<file path="src/rtl/data_path_pkg.sv">
// Shared constants for the data_path slice: ALU opcodes, bus source
// selects and CCR bit positions.
package data_path_pkg;

  // ALU operation select codes
  localparam logic [2:0] ALU_ADD = 3'b000;
  localparam logic [2:0] ALU_INC = 3'b001;
  localparam logic [2:0] ALU_SUB = 3'b010;
  localparam logic [2:0] ALU_AND = 3'b011;
  localparam logic [2:0] ALU_OR  = 3'b100;
  localparam logic [2:0] ALU_XOR = 3'b101;
  localparam logic [2:0] ALU_DEC = 3'b110;
  localparam logic [2:0] ALU_NOT = 3'b111;

  // Bus1 source selects
  localparam logic [1:0] BUS1_PC   = 2'b00;
  localparam logic [1:0] BUS1_A    = 2'b01;
  localparam logic [1:0] BUS1_B    = 2'b10;
  localparam logic [1:0] BUS1_ZERO = 2'b11;

  // Bus2 source selects
  localparam logic [1:0] BUS2_ALU  = 2'b00;
  localparam logic [1:0] BUS2_BUS1 = 2'b01;
  localparam logic [1:0] BUS2_MEM  = 2'b10;
  localparam logic [1:0] BUS2_ZERO = 2'b11;

  // CCR bit indices, flags packed as {N,Z,V,C}
  localparam int CCR_N = 3;
  localparam int CCR_Z = 2;
  localparam int CCR_V = 1;
  localparam int CCR_C = 0;

endpackage

</file>
<file path="src/rtl/data_path_alu.sv">
// Combinational 8-bit ALU with N/Z/V/C flag generation.
// C is carry-out for add/inc and borrow for sub/dec; V is signed overflow.
// Logic ops clear V and C.
module data_path_alu
  import data_path_pkg::*;
(
  input  logic [7:0] a,
  input  logic [7:0] b,
  input  logic [2:0] alu_sel,
  output logic [7:0] result,
  output logic [3:0] flags
);

  logic [8:0] wide;
  logic       v_flag;
  logic       c_flag;

  // Operation select, result and arithmetic flags
  always_comb begin
    wide   = 9'd0;
    result = 8'h00;
    v_flag = 1'b0;
    c_flag = 1'b0;
    case (alu_sel)
      ALU_ADD: begin
        wide   = {1'b0, a} + {1'b0, b};
        result = wide[7:0];
        c_flag = wide[8];
        v_flag = (a[7] == b[7]) && (result[7] != a[7]);
      end
      ALU_INC: begin
        wide   = {1'b0, a} + 9'd1;
        result = wide[7:0];
        c_flag = wide[8];
        v_flag = ~a[7] & result[7];
      end
      ALU_SUB: begin
        // Bit 8 of the 9-bit difference is set exactly when a < b
        wide   = {1'b0, a} - {1'b0, b};
        result = wide[7:0];
        c_flag = wide[8];
        v_flag = (a[7] != b[7]) && (result[7] != a[7]);
      end
      ALU_DEC: begin
        wide   = {1'b0, a} - 9'd1;
        result = wide[7:0];
        c_flag = wide[8];
        v_flag = a[7] & ~result[7];
      end
      ALU_AND: result = a & b;
      ALU_OR:  result = a | b;
      ALU_XOR: result = a ^ b;
      ALU_NOT: result = ~a;
      default: result = 8'h00;
    endcase
  end

  // Pack flags into CCR layout
  always_comb begin
    flags        = 4'b0000;
    flags[CCR_N] = result[7];
    flags[CCR_Z] = (result == 8'h00);
    flags[CCR_V] = v_flag;
    flags[CCR_C] = c_flag;
  end

endmodule

</file>
<file path="src/rtl/data_path.sv">
// Processor data path: two source buses, IR/MAR/PC/A/B/CCR registers and
// an ALU sub-module. Every enabled register loads the same Bus2 value on a
// clock edge; PC_Load beats PC_Inc; Reset beats everything.
// Optional simulation checks are compiled in with DATA_PATH_ASSERT_EN.
module data_path
  import data_path_pkg::*;
(
  input  logic       Clk,
  input  logic       Reset,
  input  logic [7:0] from_memory,
  input  logic [2:0] ALU_Sel,
  input  logic [1:0] Bus1_Sel,
  input  logic [1:0] Bus2_Sel,
  input  logic       IR_Load,
  input  logic       MAR_Load,
  input  logic       PC_Load,
  input  logic       A_Load,
  input  logic       B_Load,
  input  logic       CCR_Load,
  input  logic       PC_Inc,
  output logic [7:0] address,
  output logic [7:0] to_memory,
  output logic [7:0] IR_out,
  output logic [3:0] CCR_Result
);

  logic [7:0] ir_q, mar_q, pc_q, a_q, b_q;
  logic [3:0] ccr_q;
  logic [7:0] bus1, bus2;
  logic [7:0] alu_result;
  logic [3:0] alu_flags;

  data_path_alu u_alu (
    .a       (a_q),
    .b       (b_q),
    .alu_sel (ALU_Sel),
    .result  (alu_result),
    .flags   (alu_flags)
  );

  // Bus1 source mux
  always_comb begin
    bus1 = 8'h00;
    case (Bus1_Sel)
      BUS1_PC:   bus1 = pc_q;
      BUS1_A:    bus1 = a_q;
      BUS1_B:    bus1 = b_q;
      default:   bus1 = 8'h00;
    endcase
  end

  // Bus2 source mux
  always_comb begin
    bus2 = 8'h00;
    case (Bus2_Sel)
      BUS2_ALU:  bus2 = alu_result;
      BUS2_BUS1: bus2 = bus1;
      BUS2_MEM:  bus2 = from_memory;
      default:   bus2 = 8'h00;
    endcase
  end

  // Register file update; reset overrides all load and increment enables
  always_ff @(posedge Clk) begin
    if (Reset) begin
      ir_q  <= 8'h00;
      mar_q <= 8'h00;
      pc_q  <= 8'h00;
      a_q   <= 8'h00;
      b_q   <= 8'h00;
      ccr_q <= 4'b0000;
    end else begin
      if (IR_Load)  ir_q  <= bus2;
      if (MAR_Load) mar_q <= bus2;
      if (A_Load)   a_q   <= bus2;
      if (B_Load)   b_q   <= bus2;
      if (CCR_Load) ccr_q <= alu_flags;
      if (PC_Load)     pc_q <= bus2;
      else if (PC_Inc) pc_q <= pc_q + 8'd1;
    end
  end

  assign address    = mar_q;
  assign to_memory  = bus1;
  assign IR_out     = ir_q;
  assign CCR_Result = ccr_q;

`ifdef DATA_PATH_ASSERT_EN
  logic any_load;
  assign any_load = IR_Load | MAR_Load | PC_Load | A_Load | B_Load | CCR_Load;

  // Flag undefined controls and zero-source selects while something is loading
  always @(posedge Clk) begin
    if (!Reset) begin
      assert (!$isunknown({ALU_Sel, Bus1_Sel, Bus2_Sel, IR_Load, MAR_Load,
                           PC_Load, A_Load, B_Load, CCR_Load, PC_Inc}))
        else $error("data_path: control input is X/Z");
      assert (!(any_load && (Bus1_Sel == BUS1_ZERO || Bus2_Sel == BUS2_ZERO)))
        else $error("data_path: zero bus source selected while a load is enabled");
    end
  end
`endif

endmodule

</file>
<file path="config.mk">
export PLATFORM = asap7
export DESIGN_NAME = data_path
export DESIGN_NICKNAME = d
export VERILOG_FILES = /design/src/rtl/data_path_pkg.sv /design/src/rtl/data_path_alu.sv /design/src/rtl/data_path.sv
export SDC_FILE = /design/constraint.sdc
export NUM_CORES = 1
export LEC_CHECK = 0
export BUFFER_PORTS_ARGS = -buffer_cell BUFx2_ASAP7_75t_R
export CORE_MARGIN = 1
export CORE_UTILIZATION = 55
export CORNER = WC
export CTS_BUF_LIST = BUFx2_ASAP7_75t_R
export CTS_CLUSTER_SIZE = 20
export DETAILED_ROUTE_END_ITERATION = 7
export GPL_ROUTABILITY_DRIVEN = 0
export PLACE_DENSITY_LB_ADDON = 0.2
export SLEW_MARGIN = 25
export SYNTH_ARGS = -nofsm -noshare
export SYNTH_HDL_FRONTEND = slang
export SYNTH_HIERARCHICAL = 1
export SYNTH_MINIMUM_KEEP_SIZE = 0
export SYNTH_SLANG_ARGS = --single-unit
</file>
<file path="constraint.sdc">
# times in ps, capacitances in fF
create_clock -name Clk -period 770 [get_ports Clk]
set_input_delay 192.5 -clock Clk [delete_from_list [all_inputs] [get_ports Clk]]
set_output_delay 192.5 -clock Clk [all_outputs]
set_load 5 [all_outputs]
</file>
== After elaboration in Yosys (flattened, before gate mapping) ==
Index checks and enable logic that the tools add are counted.
Word-level totals
  bits in read-only memories: 0
  output and inout bits: 28
  memories: 0
  word-level logic and storage cells: 48
  input bits: 24
  latch bits: 0
  memory bits (writable): 0
  register bits: 44
Operators by class
  shift operators: 0
  order comparisons: 0
  add/subtract/negate cells: 5
  divide/modulo/power cells: 0
  muxes and demuxes: 7
  multipliers: 0
  eq/ne operators: 15
  reduce and logical (&&, ||, !) cells: 7
  bitwise gates (word level): 8
Operators with widths (count)
  $pmux W8 S8: 1
  $pmux W8 S3: 2
  $mux W8: 2
  $eq A3 B3 Y1 const B: 4
  $add A8 B1 Y9 const B: 1
  $add A8 B8 Y9: 1
  $sub A8 B1 Y9 const B: 1
  $sub A8 B8 Y9: 1
  $add A8 B1 Y8 const B: 1
  $and A8 B8 Y8: 1
  $logic_not A8 Y1: 1
  $not A8 Y8: 1
  $or A8 B8 Y8: 1
  $pmux W1 S4: 2
  $xor A8 B8 Y8: 1
  $eq A3 B2 Y1 const B: 2
  $eq A2 B1 Y1 const B: 2
  $eq A2 B2 Y1 const B: 2
  $logic_not A2 Y1: 2
  $eq A3 B1 Y1 const B: 1
  $logic_not A3 Y1: 1
  $ne A1 B1 Y1: 3
  $and A1 B1 Y1: 2
  $logic_and A1 B1 Y1: 2
  3 further kinds: 4

== Depth between registers and ports, before layout ==
Gate-level depths: netlist (run 1).
  depth after elaboration: 4
  gate-level depth with buffers: 16
  mapped depth without buffers: 14

== Cells and area by module ==
The synthesis (run 1) kept the hierarchy.
By module, submodules not included
  data_path: seq. area each 12.830 µm², area an instance 35.007 µm², cells each 285, instances 1
  data_path_alu: seq. area each 0.000 µm², area an instance 29.175 µm², cells each 290, instances 1

== Worst setup path after synthesis (run 1) ==
OpenSTA, ideal clock, no wires.
  kind: input-to-reg
  start: input ALU_Sel[2]
  end: register ir_q[7] (netlist: IR_out[7])
  required time: 743.1 ps
  path buffers: 3
  setup time: 26.9 ps
  stages on the path: 14
  data arrival time: 746.9 ps
  path slack: -3.8 ps
  cell sequence: BUFx3 -> INVx2 -> OR3x1 -> OR4x1 -> OA211x2 -> AND4x1 -> OA211x2 -> INVx2 -> BUFx2 -> AO21x1 -> AOI221x1 -> NAND2x1 -> OA211x2 -> BUFx6f
On the way
  cells in the longest elaborated chain, start to end: 3
  elaborated cells on any way between the ends: 10
  those cells by class: eq/ne (7); mux (2); reduce/logical (1)
RTL lines
  start, declared: line data_path.sv:11  | input logic [2:0] ALU_Sel,
  $eq A3 B3 Y1, or another cell as far along: line data_path_alu.sv:24  | case (alu_sel)
  $pmux W8 S8 (*): line data_path_alu.sv:24
  net alu_flags[3]: line data_path.sv:31  | logic [3:0] alu_flags;
  $pmux W8 S3 (*): line data_path.sv:55  | case (Bus2_Sel)
  end signal, assigned: line data_path.sv:73  | if (IR_Load) ir_q <= bus2;
  end, declared: line data_path.sv:27  | logic [7:0] ir_q, mar_q, pc_q, a_q, b_q;
The timed path passes the listed nets; every way through them passes the cells marked *.
A chain may end at the register's enable or synchronous reset.

== Worst setup path after layout (run 1) ==
  start: register a_q[3]
  end: register mar_q[7] (netlist: address[7])
On the way
  cells in the longest elaborated chain, start to end: 3
  elaborated cells on any way between the ends: 6
  those cells by class: add/sub (4); mux (2)
RTL lines
  start, declared: line data_path.sv:27
  start signal, assigned: line data_path.sv:75  | if (A_Load) a_q <= bus2;
  $sub A8 B1 Y9, or another cell as far along: line data_path_alu.sv:45  | wide = {1'b0, a} - 9'd1;
  $pmux W8 S8 (*): line data_path_alu.sv:24
  net alu_flags[3]: line data_path.sv:31
  $pmux W8 S3 (*): line data_path.sv:55
  end signal, assigned: line data_path.sv:74  | if (MAR_Load) mar_q <= bus2;
  end, declared: line data_path.sv:27
Marked as above.

==> results of run 1 <==
## worst paths after layout
path	from	endpoint	slack, ps	cells after the start
worst max-delay path	a_q[3]	address[7]	40	13
worst min register to register	address[6]	address[6]	97	2
worst max register to register	a_q[3]	address[7]	40	13
worst min-delay path	address[6]	address[6]	97	2
## worst reg2reg max path, stage delays in order, from the launching register on
cell	delay, ps
DFFHQNx1	111
INVx1	43
BUFx2	65
INVx1	53
OA21x2	55
OAI22x1	29
AOI21x1	33
OR4x1	62
OA211x2	63
INVx2	16
AO21x1	29
AOI221x1	72
NAND2x1	36
OA211x2	44
## area by class of cell
cell class / count / area [µm²] / share of cell area, %
multi-input cells: 389 / 42.7 / 62.9
repair buffers: 73 / 5.44 / 8.01
flip-flops and latches: 44 / 12.8 / 18.9
clock buffers: 5 / 0.365 / 0.537
inverters: 90 / 4.08 / 6.01
well taps: 78 / 2.27 / 3.35
clock inverters: 3 / 0.233 / 0.344
## sequential cells by signal, indices dropped and copies added (netlist names)
signal / flops
IR_out: 8
a_q: 8
address: 8
b_q: 8
pc_q: 8
CCR_Result: 4
## cells by family (layout without fill, tap and decap cells)
group	count (synthesis)	after routing	synth area share, %
compound gates	203	203	36.8
simple gates	159	159	23.1
buf+inv	142	171	13.5
flops	44	44	20.0
xor+xnor	17	17	4.27
fa+ha+maj	10	10	2.27
## power breakdown
part           total, µW  switching [µW]  internal (µW)
Combinational       75.9            42.7           32.5
Sequential          60.7            3.03           57.6
Clock               25.5            18.7           6.78
## placed cells by master, fill, tap and decap left out, drive strengths merged, types with 3 or more instances in the layout
master	count
AND4	9
AND2	32
OA21	17
MAJ	8
XNOR2	8
AOI22	7
OR3	22
AO32	4
XOR2	9
BUF	78
OR5	3
OAI21	13
OR4	12
OA31	3
INV	93
AO221	13
AO22	3
OA211	21
OAI22	7
DFFHQN	44
AND3	21
NOR2	10
NAND2	34
AO211	3
AO21	68
OR2	10
AOI221	5
AOI21	36
## per-stage QoR
stage	hold WS [ps]	util (%)	total power (µW)	instances	setup WS, ps
after floorplan	95.1	-	129	575	0.649
final	96.9	60.0	162	682	40.0
after CTS	97.5	60.0	162	682	43.6
after global routing	101	60.0	167	682	12.2
after global placement	97.1	59.5	137	674	26.2
after detailed placement	98.4	59.5	138	674	15.3
## per-layer routing
| layer | global-route usage, % | vias up | share of wire [%] |
|---|---|---|---|
| M7 | 0 | - | 0 |
| M6 | 0 | 0 | 0 |
| M5 | 1.56 | 0 | 1.8 |
| M4 | 2.14 | 42 | 12 |
| M3 | 21.5 | 389 | 49 |
| M2 | 26.7 | 2792 | 37 |
| M1 | - | 2039 | - |
==> summary.md, run 1 <==
| Metric | Value |
|---|---|
| Outcome | `complete, no violations` |
| Seq/Total Area, Yosys | `20.0%` |
| Clk Latency, worst-skew pair | `86 ps` |
| Maximum Capacitance Violations | `0` |
| Total wire length | `1460 µm` |
| Minimum clock period after layout | `730 ps` |
| Cell taking the most area after synthesis | `DFFHQNx1` |
| Max H-tree Level | `2` |
| Global-route wire length before repair | `2340 µm` |
| Hold-fix buffers, CTS | `0` |
| GRT Util Overall | `10.7%` |
| # rows | `39` |
| Crit-path cells | `INVx1 > BUFx2 > INVx1 > OA21x2 > OAI22x1 > AOI21x1 > OR4x1 > OA211x2 > INVx2 > AO21x1 > AOI221x1 > NAND2x1 > OA211x2` |
| Drt first pass iters | `6` |
| PD cells | `2390 nW/µm²` |
| Chip Width | `12.8 µm` |
| Area delta synth->final | `5.79%` |
| Design Area, Final | `67.9 µm²` |
| Dominant synthesized flop cell | `DFFHQNx1` |
| Vias in the first global route | `4884` |
| Routed WL per cell | `2.14 µm` |
| Synth unique cells | `45` |
| Synth area leaders | `DFFHQNx1 20%, AO21x1 9.1%, AOI21x1 6.5%` |
| RSZ-0062 raised after global routing | `no` |
| Mean Syn Cell Area | `0.112 µm²` |
| Clk root buf | `BUFx2` |
| Layout cell share with drive strength beyond 1 | `33.9%` |
| Slew Viols, Final | `0` |
| Initial DRC Count | `138` |
| CTS Buf Count | `5` |
| Maximum vdd drop | `1.18 mV` |
| Largest net degree at the start of global routing | `34` |
| CTS tree | `built` |
| CP Data Arrival Time | `795 ps` |
| Worst Setup Start Kind | `flop` |
| Final Skew | `9.03 ps` |
| Max FO, Critical Path | `11` |
| Filler cell count in the final layout | `670` |
| Final ANT Viol Nets | `0` |
| Port-buffer cells | `51` |
| Core box area | `113 µm²` |
| Syn_nets | `601` |
| Final Cycle Share | `94.8%` |
| Fin. Hold Viols | `0` |
| Count leader, synth | `INVx1` |
| CP top delay family | `compound AO/OA/AOI/OAI gates` |
| Post-Syn Instances | `575` |
| Vias post-DR | `5262` |
| WP data required | `835 ps` |
| Antenna diode count | `0` |
| CP max stage delay | `111 ps` |
| # IOs | `52` |
| Synth Register Bits | `44` |
| HP Class | `reg2reg` |
| Setup violations, final | `0` |
| Type of destination of the critical path | `flop` |
| Global route overflow | `0` |
| Synth warn | `33` |
| Total die area | `164 µm²` |
| DRC viols | `0` |
| CTS Buffer Depth | `2` |
| Vias/cell | `7.72` |
| Routed length on M3 | `717 µm` |
| Setup CP Type | `reg2reg` |
| Slew headroom | `45.3%` |
| Tightest Pin Transition | `175 ps` |
| Slowest cell on the critical path | `DFFHQNx1` |
| Ys async rst share | `0%` |
| Sink Count | `44` |
| Fmax | `1.37 GHz` |
| Placed cell area | `67.3 µm²` |
| Cell Area, Synth | `64.2 µm²` |
| Post-route setup TNS | `0 ps` |
| DP HPWL | `1130 µm` |
| # nets final | `629` |
| Setup Fix Bufs, Post-CTS | `0` |
| Critical path buffers and inverters | `4` |
| Routed M2 length | `544 µm` |
| Leakage | `0.756 µW` |
| Die Span Y | `12.8 µm` |
| CTS resizes | `0` |
| Clock Pin Slew Worst Setup and Hold Paths | `68 ps` |
| Starting Density | `56.7%` |
| Top-area cell type share of the netlist area | `20.0%` |
| Most common library cells after synthesis | `83 x INVx1, 67 x AO21x1, 44 x DFFHQNx1` |
| Routed wl M4 | `172 µm` |
No activity file was read; power rests on OpenSTA's default activity.
==> run 2, diff against run 1 <==
--- a/config.mk
+++ b/config.mk
@@ -6,7 +6,7 @@
 export NUM_CORES = 1
 export LEC_CHECK = 0
 export BUFFER_PORTS_ARGS = -buffer_cell BUFx2_ASAP7_75t_R
-export CORE_MARGIN = 1
+export CORE_MARGIN = 1.5
 export CORE_UTILIZATION = 55
 export CORNER = WC
 export CTS_BUF_LIST = BUFx2_ASAP7_75t_R
==> constraint.sdc (replaced) <==
# times in ps, capacitances in fF
create_clock -name Clk -period 770 [get_ports Clk]
set_input_delay 0 -clock Clk [delete_from_list [all_inputs] [get_ports Clk]]
set_output_delay 0 -clock Clk [all_outputs]
set_load 5 [all_outputs]
==> run 2 against run 1 <==
Effect of this change: count of clock-buffer cells in the layout did not move; clock power about the same; worst hold slack got worse by 84 ps; critical endpoint unchanged; largest power group unchanged.
==> summary.md, run 2 (synthesis gave the netlist of run 1 again) <==
| Metric | Value |
|---|---|
| Final Power | `163 µW` |
| Outcome | `complete, no violations` |
| Vias in the first global route | `4880` |
| Routed WL per cell | `2.22 µm` |
| Final ANT Viol Nets | `0` |
| Minimum clock period after layout | `726 ps` |
| WP data required | `835 ps` |
| Max H-tree Level | `2` |
| Vias post-DR | `5360` |
| RSZ-0062 raised after global routing | `no` |
| Vias/cell | `7.70` |
| Maximum Capacitance Violations | `0` |
| R2R depth | `12` |
| CTS Buffer Depth | `2` |
| Layout cell share with drive strength beyond 1 | `35.4%` |
| DP HPWL | `1170 µm` |
| Leakage | `0.762 µW` |
| Die Span Y | `13.8 µm` |
| Most frequent cells in the layout | `92 x BUFx2, 83 x INVx1, 67 x AO21x1, 44 x DFFHQNx1, 36 x AOI21x1` |
| Commonest non-fill, non-tap cell in the layout | `BUFx2` |
| PD cells | `2370 nW/µm²` |
| # rows | `39` |
| Post-route setup TNS | `0 ps` |
| Design Area, Final | `68.8 µm²` |
| Slew Viols, Final | `0` |
| Final Cycle Share | `94.3%` |
| Hold slack | `12.7 ps` |
| Port-buffer cells | `51` |
| Crit path from | `a_q[3]` |
| Tightest Pin Transition | `169 ps` |
| Final Core Density | `60.8%` |
| Type of destination of the critical path | `flop` |
| Total wire length | `1550 µm` |
| Largest net degree at the start of global routing | `34` |
| DRC viols | `0` |
| Clock Pin Slew Worst Setup and Hold Paths | `67 ps` |
| Area delta synth->final | `7.18%` |
| Max FO, Critical Path | `5` |
| Global-route wire length before repair | `2450 µm` |
| Sink Count | `44` |
| Total die area | `190 µm²` |
| R2R setup slack | `44 ps` |
| CTS resizes | `0` |
| CTS tree | `built` |
| R2r startpoint | `a_q[3]` |
| Final Skew | `8.52 ps` |
| Antenna diode count | `0` |
| Worst reg2reg endpoint | `address[7]` |
| Setup CP Type | `reg2reg` |
| Initial DRC Count | `160` |
| Chip Width | `13.8 µm` |
| Clk root buf | `BUFx2` |
| HP Class | `in2reg` |
| Slew headroom | `47.2%` |
| Clk Latency, worst-skew pair | `86 ps` |
| Fin. Hold Viols | `0` |
| Setup violations, final | `0` |
| Placed cell area | `66.6 µm²` |
| CTS Buf Count | `5` |
| CP Data Arrival Time | `791 ps` |
| Worst Setup Start Kind | `flop` |
| Core box area | `113 µm²` |
| Starting Density | `56.7%` |
| Global route overflow | `0` |
| Drt first pass iters | `4` |
| # nets final | `643` |
| # IOs | `52` |
| Worst Setup EP | `address[7]` |
| GRT Util Overall | `9.51%` |
| Fmax | `1.38 GHz` |
| Maximum vdd drop | `1.69 mV` |
## run 2: changes by cell type in the layout (fill, tap and decap cells not counted), sizes merged
cell | before | now
BUF | 78 | 92
## run 2: repair_timing
item                                   4_1_cts  5_1_grt
setup buffers                                0        0
hold buffers                                21        1
endpoints found under the hold margin       43        1
## run 2: through the flow
stage / instances / setup WS (ps)
global route: 696 / 26.4
floorplan: 575 / 54.2
global placement: 666 / 75.9
detailed placement: 666 / 64.3
finish: 696 / 43.6
CTS: 695 / 50.4
## run 2: power by group
group | internal (µW) | total (µW) | switching [µW]
registers | 57.6 | 60.7 | 2.97
clock network | 6.79 | 25.6 | 18.8
logic | 33.0 | 76.7 | 43.1
## run 2: worst min path at each step
| stage | startpoint | end | slack (ps) | depth (start not counted) |
|---|---|---|---|---|
| after floorplan | Reset | pc_q[5] | 15 | 2 |
| after global placement | PC_Load | pc_q[3] | 48 | 2 |
| after detailed placement | PC_Load | pc_q[3] | 50 | 2 |
| after CTS | CCR_Load | CCR_Result[3] | 2 | 4 |
| after global routing | Bus2_Sel[0] | pc_q[1] | 10 | 5 |
| final | Bus2_Sel[0] | pc_q[1] | 13 | 5 |
## run 2: routing by layer
metal  global-route usage [%]  part of all wire, %  routed length, µm  vias to the layer above
M5                       1.11                  1.7                 26                        0
M2                       22.6                   37                576                     2862
M7                          0                    0                  0                        -
M4                       2.31                   11                178                       47
M1                          -                    -                  -                     2068
M3                       19.8                   49                766                      383
M6                          0                    0                  0                        0
## run 2: cell type report
type / count / area [µm²]
multi-input cells: 389 / 42.7
clock inverters: 3 / 0.233
repair buffers: 87 / 6.34
flip-flops and latches: 44 / 12.8
well taps: 78 / 2.27
fillers: 658 / 44.4
clock buffers: 5 / 0.365
inverters: 90 / 4.07
## run 2: critical path: stages, from the launching register on
cell and delay, ps:
DFFHQNx1 105, INVx1 39, OR4x1 84, OR3x1 62
OR4x1 71, OA211x2 60, AND4x1 27, OA211x2 57
INVx2 16, AO21x1 30, AOI221x1 75, NAND2x1 35
OA211x2 43
==> run 3, diff against run 2 <==
==> config.mk (replaced) <==
export PLATFORM = asap7
export DESIGN_NAME = data_path
export DESIGN_NICKNAME = d
export VERILOG_FILES = /design/src/rtl/data_path_pkg.sv /design/src/rtl/data_path_alu.sv /design/src/rtl/data_path.sv
export SDC_FILE = /design/constraint.sdc
export NUM_CORES = 1
export LEC_CHECK = 0
export CORE_MARGIN = 1.5
export CORE_UTILIZATION = 59
export CORNER = WC
export CTS_BUF_LIST = BUFx2_ASAP7_75t_R
export CTS_CLUSTER_SIZE = 20
export DETAILED_ROUTE_END_ITERATION = 7
export DONT_BUFFER_PORTS = 1
export GPL_ROUTABILITY_DRIVEN = 0
export PLACE_DENSITY_LB_ADDON = 0.2
export SLEW_MARGIN = 25
export SYNTH_ARGS = -nofsm -noshare
export SYNTH_HDL_FRONTEND = slang
export SYNTH_SLANG_ARGS = --single-unit
==> run 3 against run 2 <==
Effect of this change: the run now ends with hold timing unresolved; worst setup slack better by 25 ps; clock power down 5%; worst hold slack worse by 14 ps; sequential share of layout area up 2.7 points; clock skew up 1.3 ps; critical path type unchanged; critical endpoint is now pc_q[4].
==> summary.md, run 3 <==
| Metric | Value |
|---|---|
| Final ANT Viol Nets | `0` |
| # nets final | `541` |
| Routed WL per cell | `2.48 µm` |
| WHS Path Cells | `4` |
| CTS resizes | `0` |
| WP depth | `11` |
| Die Span Y | `12.9 µm` |
| Setup CP Type | `reg2reg` |
| DRC viols | `0` |
| Crit-path cells | `NOR2x1 > FAx1 > MAJx2 > MAJx2 > XNOR2x2 > AOI22x1 > AND5x1 > OA31x2 > BUFx2 > INVx1 > AO32x1` |
| Antenna diode count | `0` |
| Synth Register Bits | `44` |
| DP HPWL | `1080 µm` |
| CP Data Arrival Time | `788 ps` |
| # IOs | `52` |
| Layout cell share with drive strength beyond 1 | `39.2%` |
| Final Cycle Share | `91.1%` |
| Drt first pass iters | `5` |
| Ys async rst share | `0%` |
| Type of destination of the critical path | `flop` |
| Clk root buf | `BUFx2` |
| Total wire length | `1450 µm` |
| Seq/Total Area, Yosys | `22.1%` |
| Leakage | `0.671 µW` |
| Routed M2 length | `478 µm` |
| Slew headroom | `46.5%` |
| Final Power | `152 µW` |
| Maximum Capacitance Violations | `0` |
| Total die area | `167 µm²` |
| Clk Latency, worst-skew pair | `85 ps` |
| Worst Setup Start Kind | `flop` |
| CP max stage delay | `160 ps` |
| RSZ-0062 raised after global routing | `no` |
| Max FO, Critical Path | `14` |
| Starting Density | `60.5%` |
| Commonest non-fill, non-tap cell in the layout | `INVx1` |
| GRT Util Overall | `10.3%` |
| CP top delay family | `adder cells` |
| Fin. Hold Viols | `2` |
| Hold slack | `-1.08 ps` |
| Most frequent cells in the layout | `61 x INVx1, 56 x BUFx2, 44 x DFFHQNx1, 42 x AO21x1` |
| Slowest cell on the critical path | `DFFHQNx1` |
| Post-route setup TNS | `0 ps` |
| Largest net degree at the start of global routing | `18` |
| PD cells | `2530 nW/µm²` |
| Area delta synth->final | `3.46%` |
| CTS tree | `built` |
| Cell taking the most area after synthesis | `DFFHQNx1` |
| Mean Syn Cell Area | `0.114 µm²` |
| WP data required | `857 ps` |
| Vias post-DR | `4979` |
| R2R depth | `11` |
| Clock Pin Slew Worst Setup and Hold Paths | `68 ps` |
| Port-buffer cells | `0` |
| Initial DRC Count | `154` |
| Global-route wire length before repair | `2230 µm` |
| Outcome | `complete, but fails checks` |
| Top-area cell type share of the netlist area | `22.1%` |
| CTS Buf Count | `5` |
| Core box area | `96.1 µm²` |
| Vias in the first global route | `4258` |
| HP Class | `in2reg` |
| Synth unique cells | `43` |
| Max H-tree Level | `2` |
| Maximum vdd drop | `1.12 mV` |
| Sink Count | `44` |
| Tightest Pin Transition | `171 ps` |
| Chip Width | `12.9 µm` |
| Failing checks | `hold timing` |
| Slew Viols, Final | `0` |
| Post-Syn Instances | `508` |
| Count leader, synth | `INVx1` |
| Dominant synthesized flop cell | `DFFHQNx1` |
| CTS Buffer Depth | `2` |
| Global route overflow | `0` |
| Most common library cells after synthesis | `61 x INVx1, 44 x DFFHQNx1, 42 x AO21x1` |
| Syn_nets | `534` |
| Setup violations, final | `0` |
| Routed wl M4 | `196 µm` |
| Cell Area, Synth | `58.1 µm²` |
| Fmax | `1.43 GHz` |
| Setup Fix Bufs, Post-CTS | `0` |
| Critical path buffers and inverters | `2` |
| Synth warn | `1` |
| Most frequent CP cell | `MAJx2` |
| # rows | `36` |
| Vias/cell | `8.48` |
| Minimum clock period after layout | `701 ps` |
| Final Skew | `9.81 ps` |
| Routed length on M3 | `729 µm` |
| Synth area leaders | `DFFHQNx1 22%, AO21x1 6.3%, OA211x2 6.0%` |
[run 3: changes by cell type after synthesis, moves of 9 or more]
cell     before  now
AND3x1       21   12
OA21x2       17   33
OA211x2      21   30
AO21x1       67   42
AOI21x1      36   11
INVx1        83   61
XNOR2x2       7   16
[run 3: cell families after synthesis]
family          share of synthesized area [%]
compound gates                           33.7
xor+xnor                                 6.62
fa+ha+maj                                3.18
buf+inv                                  12.4
flops                                    22.1
simple gates                             22.0
[run 3: per-stage QoR]
step	worst slack (ps)	util, %	cells	cell area, µm²
after floorplan	107	-	508	58.1
after global placement	126	58.6	534	56.3
after detailed placement	115	58.6	534	56.3
after CTS	84.3	62.5	585	60.0
after global routing	58.4	62.6	587	60.2
final	68.6	62.6	587	60.2
[run 3: per-layer routing]
metal / share of wire, % / global-route usage (%) / vias up
M6: 0 / 0 / 0
M3: 50 / 22.3 / 453
M7: 0 / 0 / -
M5: 3.4 / 2.24 / 2
M2: 33 / 21.6 / 2689
M4: 13 / 3.78 / 60
M1: - / - / 1775
[run 3: worst paths after layout]
kind	from	to	slack, ps
setup / recovery	a_q[0]	pc_q[4]	69
hold / removal	PC_Load	pc_q[1]	-1
setup reg to reg	a_q[0]	pc_q[4]	69
hold reg to reg	IR_out[7]	IR_out[7]	116
[run 3: where the power goes]
part / switching [µW] / internal (µW)
Sequential: 5.89 / 57.6
Combinational: 32.2 / 31.4
Clock: 18.1 / 6.19
Total: 56.1 / 95.2
[run 3: tightest hold or removal path: stages]
cell    delay [ps]
BUFx2           23
BUFx2           34
AO21x1          33
AND2x2          27
[run 3: layout make-up]
type,count,area (µm²)
repair buffers,51,3.72
multi-input cells,349,38.1
flip-flops and latches,44,12.8
clock inverters,2,0.146
inverters,64,2.90
fillers,527,35.9
clock buffers,5,0.365
well taps,72,2.10
[run 3: repair_timing]
action,CTS,global route
hold buffers,44,2
endpoints found under the hold margin,44,2
setup endpoints to repair,0,0
